### config.mk
export PLATFORM = asap7
export DESIGN_NAME = stage4_mem
export DESIGN_NICKNAME = d
export VERILOG_FILES = /design/src/rtl/stage4_mem.sv
export SDC_FILE = /design/constraint.sdc
export NUM_CORES = 1
export LEC_CHECK = 0
export CAP_MARGIN = 30
export CORE_MARGIN = 0.75
export CORE_UTILIZATION = 38
export CORNER = TC
export DETAILED_ROUTE_END_ITERATION = 10
export DONT_BUFFER_PORTS = 1
export SLEW_MARGIN = 0
export SYNTH_ARGS = -nofsm -noshare
export SYNTH_HDL_FRONTEND = slang
export SYNTH_SLANG_ARGS = --single-unit
### constraint.sdc
# times in ps, capacitances in fF
create_clock -name clk -period 210 [get_ports clk]
set_input_delay 21 -clock clk [delete_from_list [all_inputs] [get_ports clk]]
set_output_delay 21 -clock clk [all_outputs]
set_load 3 [all_outputs]
### src/rtl/stage4_mem.sv
// MEM stage of the five-stage MIPS pipeline: data-memory access over a req/ack
// port with a bounded wait, branch resolution, and the MEM/WB pipeline register.
module stage4_mem #(
  parameter int TIMEOUT = 15,
  parameter int CNT_W   = 4
) (
  input  logic        clk,
  input  logic        rst_n,
  input  logic [31:0] pc4,
  input  logic [31:0] alurslt,
  input  logic        zero,
  input  logic [31:0] data2,
  input  logic [4:0]  wrreg,
  input  logic        branch,
  input  logic        memread,
  input  logic        memwrite,
  input  logic        memtoreg,
  input  logic        regwrite,
  output logic        stall,
  output logic        pcsrc,
  output logic [31:0] baddr,
  output logic        dm_req,
  output logic        dm_we,
  output logic [31:0] dm_addr,
  output logic [31:0] dm_wdata,
  input  logic [31:0] dm_rdata,
  input  logic        dm_ack,
  output logic [31:0] rdata_out,
  output logic [31:0] alurslt_out,
  output logic [4:0]  wrreg_out,
  output logic        memtoreg_out,
  output logic        regwrite_out,
  output logic        bus_err,
  output logic        state_dbg
);

  // Handshake: dm_req rises on the edge leaving IDLE and stays high (with
  // dm_addr/dm_wdata/dm_we stable) until the edge on which dm_ack is sampled
  // high or the wait budget runs out; dm_ack outside ACCESS has no effect.
  localparam logic [0:0] IDLE   = 1'b0;
  localparam logic [0:0] ACCESS = 1'b1;

  logic [0:0]       state;
  logic [CNT_W-1:0] counter;
  logic [4:0]       wrreg_q;
  logic             memtoreg_q;
  logic             regwrite_q;
  logic             mem_op;
  logic             timeout;

  assign mem_op    = memread | memwrite;
  assign timeout   = (state == ACCESS) && (counter == CNT_W'(TIMEOUT - 1));
  assign pcsrc     = branch & zero & ~stall;
  assign baddr     = pc4;
  assign state_dbg = state;

  always_comb begin
    stall = 1'b0;
    if (state == IDLE) stall = mem_op;
    else               stall = ~dm_ack & ~timeout;
  end

  always_ff @(posedge clk or negedge rst_n) begin
    if (!rst_n) begin
      state        <= IDLE;
      counter      <= '0;
      dm_req       <= 1'b0;
      dm_we        <= 1'b0;
      dm_addr      <= '0;
      dm_wdata     <= '0;
      bus_err      <= 1'b0;
      wrreg_q      <= '0;
      memtoreg_q   <= 1'b0;
      regwrite_q   <= 1'b0;
      rdata_out    <= '0;
      alurslt_out  <= '0;
      wrreg_out    <= '0;
      memtoreg_out <= 1'b0;
      regwrite_out <= 1'b0;
    end else begin
      bus_err <= 1'b0;
      case (state)
        IDLE: begin
          if (mem_op) begin
            // A store wins when both memread and memwrite are set.
            dm_addr      <= alurslt;
            dm_wdata     <= data2;
            dm_we        <= memwrite;
            wrreg_q      <= wrreg;
            memtoreg_q   <= memtoreg;
            regwrite_q   <= regwrite;
            dm_req       <= 1'b1;
            counter      <= '0;
            memtoreg_out <= 1'b0;
            regwrite_out <= 1'b0;
            state        <= ACCESS;
          end else begin
            alurslt_out  <= alurslt;
            wrreg_out    <= wrreg;
            memtoreg_out <= memtoreg;
            regwrite_out <= regwrite;
          end
        end
        ACCESS: begin
          if (dm_ack) begin
            if (!dm_we) rdata_out <= dm_rdata;
            alurslt_out  <= dm_addr;
            wrreg_out    <= wrreg_q;
            memtoreg_out <= memtoreg_q;
            regwrite_out <= regwrite_q;
            dm_req       <= 1'b0;
            state        <= IDLE;
          end else if (timeout) begin
            // Abandoned access retires as a bubble with an error pulse.
            bus_err      <= 1'b1;
            memtoreg_out <= 1'b0;
            regwrite_out <= 1'b0;
            dm_req       <= 1'b0;
            state        <= IDLE;
          end else begin
            counter <= counter + CNT_W'(1);
          end
        end
        default: state <= IDLE;
      endcase
    end
  end

endmodule
# After elaboration in Yosys (flattened, before gate mapping)
# Index checks and enable logic that the tools add are counted.
totals:
  register_bits: 150
  inputBits: 142
op_classes:
  n_addsub: 1
  n_eq_ne: 7
  mux: 28
  bitwise: 9
  n_reduce_logical: 6
op_table:
  columns: ["cell", "count"]
  rows:
  - ["32-bit 2-to-1 mux", 2]
  - ["32-bit case mux with 2 select lines", 1]
  - ["1-bit 2-to-1 mux", 14]
  - ["4-bit 2-to-1 mux", 3]
  - ["5-bit 2-to-1 mux", 2]
  - ["2-bit != test (second input constant)", 5]
  - ["5-bit case mux with 2 select lines", 1]
  - ["1-bit case mux with 2 select lines", 4]
  - ["4-bit case mux with 2 select lines", 1]
  - ["2-bit AND reduction", 3]
  - ["3-bit AND reduction", 2]
  - ["1-bit inverter", 5]
  - ["4-bit by 1-bit adder with 4-bit output (second input constant)", 1]
  - ["4-bit == test (second input constant)", 1]
  - ["1-bit bitwise AND", 3]
  - ["3-bit by 2-bit != test with 1-bit output (second input constant)", 1]
  - ["1-bit logical AND", 1]
  - ["1-bit bitwise OR", 1]

# Longest topological paths before layout
# Gate-level depths: netlist of the first run.
logic_depth:
  ltp_word: 7
  ltp_mapped: 6

# Worst setup path after synthesis of the first run
# No wires, ideal clock.
synth_path:
  path_kind: "register to output"
  from: "reg counter[0]"
  to: "out pcsrc"
  arrival_time_ps: 207.8
  required_ps: 189.0
  slack_ps: -18.8
  stages_incl_launch_ff: 5
  n_path_buf: 0
  cell_sequence: "DFFASRHQNx1 -> INVx1 -> OR5x1 -> AND3x1 -> NOR2x1"
synth_via:
  elab_chain_cells: 7
synth_lines:
  columns: ["item", "line_no", "text"]
  rows:
  - ["from (decl)", "44", "logic [CNT_W-1:0] counter;"]
  - ["from (signal assigned)", "121", "counter <= counter + CNT_W'(1);"]
  - ["4-bit == test", "52", "assign timeout = (state == ACCESS) && (counter == CNT_W'(TIMEOUT - 1));"]
  - ["1-bit logical AND", "52", null]
  - ["1-bit inverter", "60", "else stall = ~dm_ack & ~timeout;"]
  - ["1-bit bitwise AND", "60", null]
  - ["1-bit 2-to-1 mux", "59", "if (state == IDLE) stall = mem_op;"]
  - ["via stall", "19", "output logic stall,"]
  - ["1-bit inverter", "53", "assign pcsrc = branch & zero & ~stall;"]
  - ["1-bit bitwise AND", "53", null]
  - ["to (decl)", "20", "output logic pcsrc,"]
# The timed path passes the listed nets, and every way through them passes these cells.

# Final worst setup path of the first run
layout_path:
  from: "reg state (netlist: state_dbg)"
  to: "out stall"
layout_via:
  elab_chain_cells: 4
layout_lines:
  columns: ["item", "line_no", "text"]
  rows:
  - ["from (decl)", "43", "logic [0:0] state;"]
  - ["from (signal assigned)", "65", "state <= IDLE;"]
  - ["from (signal assigned)", "96", "state <= ACCESS;"]
  - ["from (signal assigned)", "112", "state <= IDLE;"]
  - ["1-bit logical AND", "52", null]
  - ["1-bit inverter", "60", null]
  - ["1-bit bitwise AND", "60", null]
  - ["1-bit 2-to-1 mux (*)", "59", null]
  - ["to (decl)", "19", null]
# Every way passes the cells marked *; elsewhere a longest branch is shown, timed or not.

==> results of run 1 <==
-- state kept, by name (all words and copies together) (netlist names) --
| signal | flops |
|---|---|
| wrreg_out | 5 |
| dm_we | 1 |
| bus_err | 1 |
| regwrite_q | 1 |
| dm_addr | 32 |
| alurslt_out | 32 |
| dm_req | 1 |
| state_dbg | 1 |
| memtoreg_out | 1 |
| dm_wdata | 32 |
| counter | 4 |
| rdata_out | 32 |
| memtoreg_q | 1 |
| wrreg_q | 5 |
| regwrite_out | 1 |
-- report_power, final --
group          switching [mW]  internal (mW)  total, mW  leakage (nW)
registers               0.143           1.07       1.21          26.1
logic                   0.682          0.542       1.22          85.3
clock network           0.365          0.419      0.784          7.26
total                    1.19           2.03       3.22           119
-- layer usage --
| metal | vias up | part of all wire |
|---|---|---|
| M7 | - | 0.0014 |
| M6 | 4 | 0.00034 |
| M5 | 14 | 0.045 |
| M4 | 196 | 0.13 |
| M3 | 732 | 0.50 |
| M2 | 4870 | 0.33 |
| M1 | 3205 | - |
-- worst paths after layout --
check	from	endpoint	slack [ps]	cells after the start
max in group asynchronous	rst_n	rdata_out[12]$_DFFE_PN0P_	102	4
worst max-delay path	state_dbg$_DFF_PN0_	stall	-98	6
worst max register to register	state_dbg$_DFF_PN0_	alurslt_out[22]$_DFFE_PN0P_	-70	8
worst min-delay path	rst_n	dm_addr[8]$_DFFE_PN0P_	-8	4
worst min register to register	regwrite_out$_DFFE_PN0P_	regwrite_out$_DFFE_PN0P_	57	1
min in group clk	data2[30]	dm_wdata[30]$_DFFE_PN0P_	4	5
-- layout make-up --
type                       count  share of cell area
timing repair buffer         452               0.255
clock inverter                12             0.00729
tie                          150              0.0421
sequential                   150               0.365
inverter                     147              0.0426
tap                          120              0.0224
multi-input combinational    354               0.241
clock buffer                  20              0.0253
-- kinds of logic after synthesis --
group | Yosys count | share of synthesized area
buffers and inverters | 222 | 0.120
AOI/OAI and AO/OA | 190 | 0.191
DFF | 150 | 0.549
and+or+nand+nor | 163 | 0.139
other | 1 | 0.000422
-- timing repair --
action | in CTS | in global routing
gates cloned | 16 | 9
setup buffers | 13 | 18
hold endpoints to repair | 300 | 71
hold buffers | 204 | 167
pin swaps | 4 | 29
endpoints found under the setup margin | 151 | 158
-- metrics by stage --
stage	hold slack (ps)	util	area, um2	TNS (ps)
floorplan	-0.163	-	113	-1019
finish	-7.70	0.584	156	-7175
global route	-1.14	0.584	156	-7734
detailed placement	2.39	0.426	114	-2100
CTS	-45.1	0.523	139	-5792
global placement	2.89	0.426	114	-1982
-- critical path, cell delays in order, from the launching register on --
cell,delay [ps]
DFFASRHQNx1,63
BUFx3,25
INVx4,10
OR3x2,37
BUFx6f,20
AND3x4,26
BUFx6f,20
-- placed cells by master (no fill, tap or decap), types with 2 or more instances in the layout --
master and instances:
NAND2x2 3, DFFASRHQNx1 150, AO221x1 38, BUFx4 3
OAI21x1 2, BUFx3 19, INVx6 3, INVx4 4
OA211x2 2, NOR2x2 9, AND4x1 2, AND3x4 2
INVx3 3, OR5x1 2, NOR2x1 71, AOI21x1 2
AND2x4 40, BUFx12f 17, INVx5 3, BUFx4f 2
OA21x2 40, INVx2 11, BUFx8 2, NAND2x1 2
BUFx2 370, AND2x2 24, INVx1 135, TIEHIx1 150
OR3x1 3, BUFx10 18, AO21x1 104, OR2x2 2
OA222x2 2, BUFx6f 41
==> metrics.cfg, run 1 <==
[global_routing]
gr-usage-m3 = 0.186
grt_pass1_wl_um = 3840
grt_max_degree = 151
overflow = 0
grt_use_m2 = 0.203
m4_usage = 0.0395
grt_pass1_vias = 7405
grt_util_all_layers = 0.0930
busiest_layer = M2

[place]
dp.final_hpwl_um = 1580
gp_congestion = 0.559
dp_slack_ps = -25.4
place_inst = 954
portBuffers = 0

[detailed_routing]
m2_length_um = 964
drt_iter0_drc = 281
dr_wl_m3_um = 1470
vias_per_cell = 6.42
dr.pass1.iters = 4
ant_nets = 0
wl_m4_um = 378
routed_wl_um = 2950
vias = 9021
drc_errors = 0
wl_per_cell_um = 2.10

[logic_synthesis]
synth_top_area_frac = 0.549
ys.flop_type = DFFASRHQNx1
syn_inst = 726
yosysTopAreaCell = DFFASRHQNx1
synth-seq-cells = 150
async_flop_share = 1.00
synth_cell_types = 26
yosysMostFrequentCell = DFFASRHQNx1
ys_top_cells_by_area = DFFASRHQNx1 55%, AO21x1 8.8%, NOR2x1 6.8%
yosysSeqAreaShare = 0.549
ys_top_cells_by_count = 150 x DFFASRHQNx1, 146 x INVx1, 104 x AO21x1
syn_avg_cell_area_um2 = 0.143
synth_area_um2 = 104
yosys_warnings = 1

[pwr]
peakVddDrop_mv = 8.74
leakage_nw = 119
power_density_nw_per_um2 = 20600
power_mw = 3.22

[clocking]
cts_root_buffer = BUFx4
cts_buffer_depth = 2
tritoncts = built
clock_sinks = 150
clk_pin_slew_worst_paths_ps = 19
worstSkewPairLatency_ps = 85
cts_max_level = 4
cts_buffers = 17

[timing]
fin_hold_ws_ps = -7.70
rsz0062_at_grt = true
finalSetupViolCount = 151
hold_viol = 6
timing.final.ws_setup_ps = -97.7
finalCritPeriodShare = 1.47
worstMarginPinSlew_ps = 305
fin_crit_ps = 308
max_slew_margin = 0.0456
skew_ps = 5.31
slew_viol_final = 0
fmax_mhz = 3250

[floorplanning]
initial_core_util = 0.388
die_w_um = 18.0
die-height_um = 18.0
die_area_um2 = 324
core_area_um2 = 267
ioPinCount = 315
rows = 60

[status]
violations = negative hold slack, negative setup slack
run_status = finished with violations

[layout]
seqCellArea_um2 = 56.9
drive_above_1_share = 0.484
final_nets = 1414
final_cells = 1405
syn_to_final_growth_pct = 50.5
multiInputGateArea_um2 = 37.6
antenna_cells = 0
fillers = 1260

[worst_setup_path]
path_class = reg -> out
cp_max_fo = 4
worst_setup_path_end_kind = primary output
startpoint_type = flip-flop
arrival_ps = 287
crit_required_ps = 189

[hold_path]
hp-class = in -> async

[flow_run]
drv_cap = 0

Power figures use the tool's default switching activity.
==> run 2: changes to the inputs <==
SETUP_SLACK_MARGIN = 20.0   (was default)
TNS_END_PERCENT = 20   (was default)
==> run 2 against run 1 <==
The flow finishes with violations (negative setup slack). Worst hold slack better by 13 ps. Sequential share of layout area increased by 0.28 points. Cell count shrank 1.3%. Power rose by 1.2%. Wire length is 3.8% lower. Critical path type unchanged. Critical endpoint unchanged. Highest routed layer is now M6.
==> metrics.cfg, run 2 (same netlist as run 1, synthesis figures left out) <==
[place]
gp_congestion = 0.536  ; was 0.559
dp_slack_ps = -24.8  ; was -25.4 ps
portBuffers = 0  ; unchanged
dp.final_hpwl_um = 1580  ; about the same

[detailed_routing]
vias = 8858  ; was 9021
wl_per_cell_um = 2.05  ; was 2.10 um
routed_wl_um = 2840  ; was 2950 um
vias_per_cell = 6.39  ; was 6.42
drt_iter0_drc = 237  ; was 281
drc_errors = 0  ; unchanged
dr.pass1.iters = 4  ; unchanged
ant_nets = 0  ; unchanged

[timing]
slew_viol_final = 0  ; unchanged
totalNegativeSetupSlack_ps = -9068  ; was -7175 ps
rsz0062_at_grt = true  ; unchanged
fin_crit_ps = 304  ; was 308 ps
max_slew_margin = 0.304  ; was 0.0456
hold_viol = 0  ; was 6
fin_hold_ws_ps = 5.10  ; was -7.70 ps
skew_ps = 5.78  ; was 5.31 ps
timing.final.ws_setup_ps = -94.1  ; was -97.7 ps
worstMarginPinSlew_ps = 223  ; was 305 ps
finalSetupViolCount = 153  ; was 151
finalCritPeriodShare = 1.45  ; was 1.47
fmax_mhz = 3290  ; was 3250 MHz

[worst_setup_path]
crit_required_ps = 189  ; about the same
reg2reg_to = dm_wdata[3]$_DFFE_PN0P_  ; was alurslt_out[22]$_DFFE_PN0P_
reg2reg_depth = 10  ; was 8
regToRegStartpoint = state_dbg$_DFF_PN0_  ; unchanged
r2r_setup_slack_ps = -84  ; was -70 ps
startpoint_type = flip-flop  ; unchanged
arrival_ps = 283  ; was 287 ps
path_class = reg -> out  ; unchanged
crit_path_start = state_dbg$_DFF_PN0_  ; unchanged
crit_end = stall  ; unchanged
worst_setup_path_end_kind = primary output  ; unchanged
cp_max_fo = 2  ; was 4

[floorplanning]
initial_core_util = 0.388  ; unchanged
ioPinCount = 315  ; unchanged
rows = 60  ; unchanged
die_area_um2 = 324  ; unchanged
core_area_um2 = 267  ; unchanged
die_w_um = 18.0  ; unchanged
die-height_um = 18.0  ; unchanged

[clocking]
cts_root_buffer = BUFx4  ; unchanged
cts_buffers = 17  ; unchanged
cts_max_level = 4  ; unchanged
tritoncts = built  ; unchanged
clk_pin_slew_worst_paths_ps = 16  ; was 19 ps
clock_sinks = 150  ; unchanged
worstSkewPairLatency_ps = 84  ; was 85 ps
cts_buffer_depth = 2  ; unchanged

[layout]
seqCellArea_um2 = 56.9  ; unchanged
final_cell_mix = 363 x BUFx2, 150 x DFFASRHQNx1, 150 x TIEHIx1  ; was 370 x BUFx2, 150 x DFFASRHQNx1, 150 x TIEHIx1
final_common_cell = BUFx2  ; unchanged
antenna_cells = 0  ; unchanged
final_nets = 1396  ; was 1414
drive_above_1_share = 0.560  ; was 0.484
fillers = 1272  ; was 1260
syn_to_final_growth_pct = 49.3  ; was 50.5%
multiInputGateArea_um2 = 36.2  ; was 37.6 um2

[pwr]
leakage_nw = 117  ; was 119 nW
peakVddDrop_mv = 9.66  ; was 8.74 mV
power_density_nw_per_um2 = 21000  ; was 20600 nW/um2

[hold_path]
hp-class = in -> async  ; unchanged

[flow_run]
drv_cap = 0  ; unchanged

[global_routing]
overflow = 0  ; unchanged
grt_max_degree = 151  ; unchanged
grt_util_all_layers = 0.0927  ; was 0.0930
grt_pass1_wl_um = 3810  ; was 3840 um
grt_pass1_vias = 7365  ; was 7405

[status]
violations = negative setup slack  ; was negative hold slack, negative setup slack
run_status = finished with violations  ; unchanged

run 2: layout make-up:
cell class                 instances  share of cell area
clock inverter                     8             0.00462
sequential                       150               0.368
inverter                         147              0.0526
tie                              150              0.0424
multi-input combinational        353               0.234
clock buffer                      24              0.0298
tap                              120              0.0226
timing repair buffer             435               0.247
run 2: timing repair:
item	4_1_cts	5_1_grt
hold endpoints to repair	300	102
pin swaps	5	14
setup endpoints to repair	255	291
setup buffers	16	3
cloned	11	5
hold buffers	205	158
run 2: layer usage:
layer  GRT usage  wire (um)  part of all wire
M7             0          0                 0
M6       0.00175          2           0.00070
M5        0.0230        112             0.039
M4        0.0404        391              0.14
M3         0.181       1380              0.49
M2         0.212        951              0.33
run 2: worst min path at each step:
stage / from / slack (ps) / to / cells past startpoint
floorplan: rst_n / -0.2 / alurslt_out[0]$_DFFE_PN0P_ / 0
global placement: rst_n / 5 / rdata_out[23]$_DFFE_PN0P_ / 0
detailed placement: rst_n / 4 / rdata_out[23]$_DFFE_PN0P_ / 0
CTS: dm_rdata[29] / -44 / rdata_out[29]$_DFFE_PN0P_ / 2
global route: memread / 1 / alurslt_out[2]$_DFFE_PN0P_ / 5
finish: rst_n / 5 / rdata_out[23]$_DFFE_PN0P_ / 5
run 2: report_power, final:
| group | total (mW) | leakage [nW] | internal [mW] | switching [mW] |
|---|---|---|---|---|
| logic | 1.20 | 83.0 | 0.530 | 0.668 |
| registers | 1.25 | 26.1 | 1.07 | 0.179 |
| clock network | 0.810 | 7.65 | 0.466 | 0.344 |
run 2: per-stage QoR:
stage                     power [mW]  instances  utilization  instance area [um2]
final                           3.25       1387        0.580                  155
after global routing            3.35       1387        0.580                  155
after CTS                       3.13       1220        0.521                  139
after detailed placement        2.14        956        0.423                  113
after global placement          2.14        956        0.423                  113
after floorplan                 2.05        875            -                  112
run 2: worst max-delay path, cell delays in order (launching register included):
cell and delay [ps]:
DFFASRHQNx1 64, BUFx3 25, INVx3 8, OR3x2 37, BUFx6f 20, AND3x4 25, BUFx6f 20
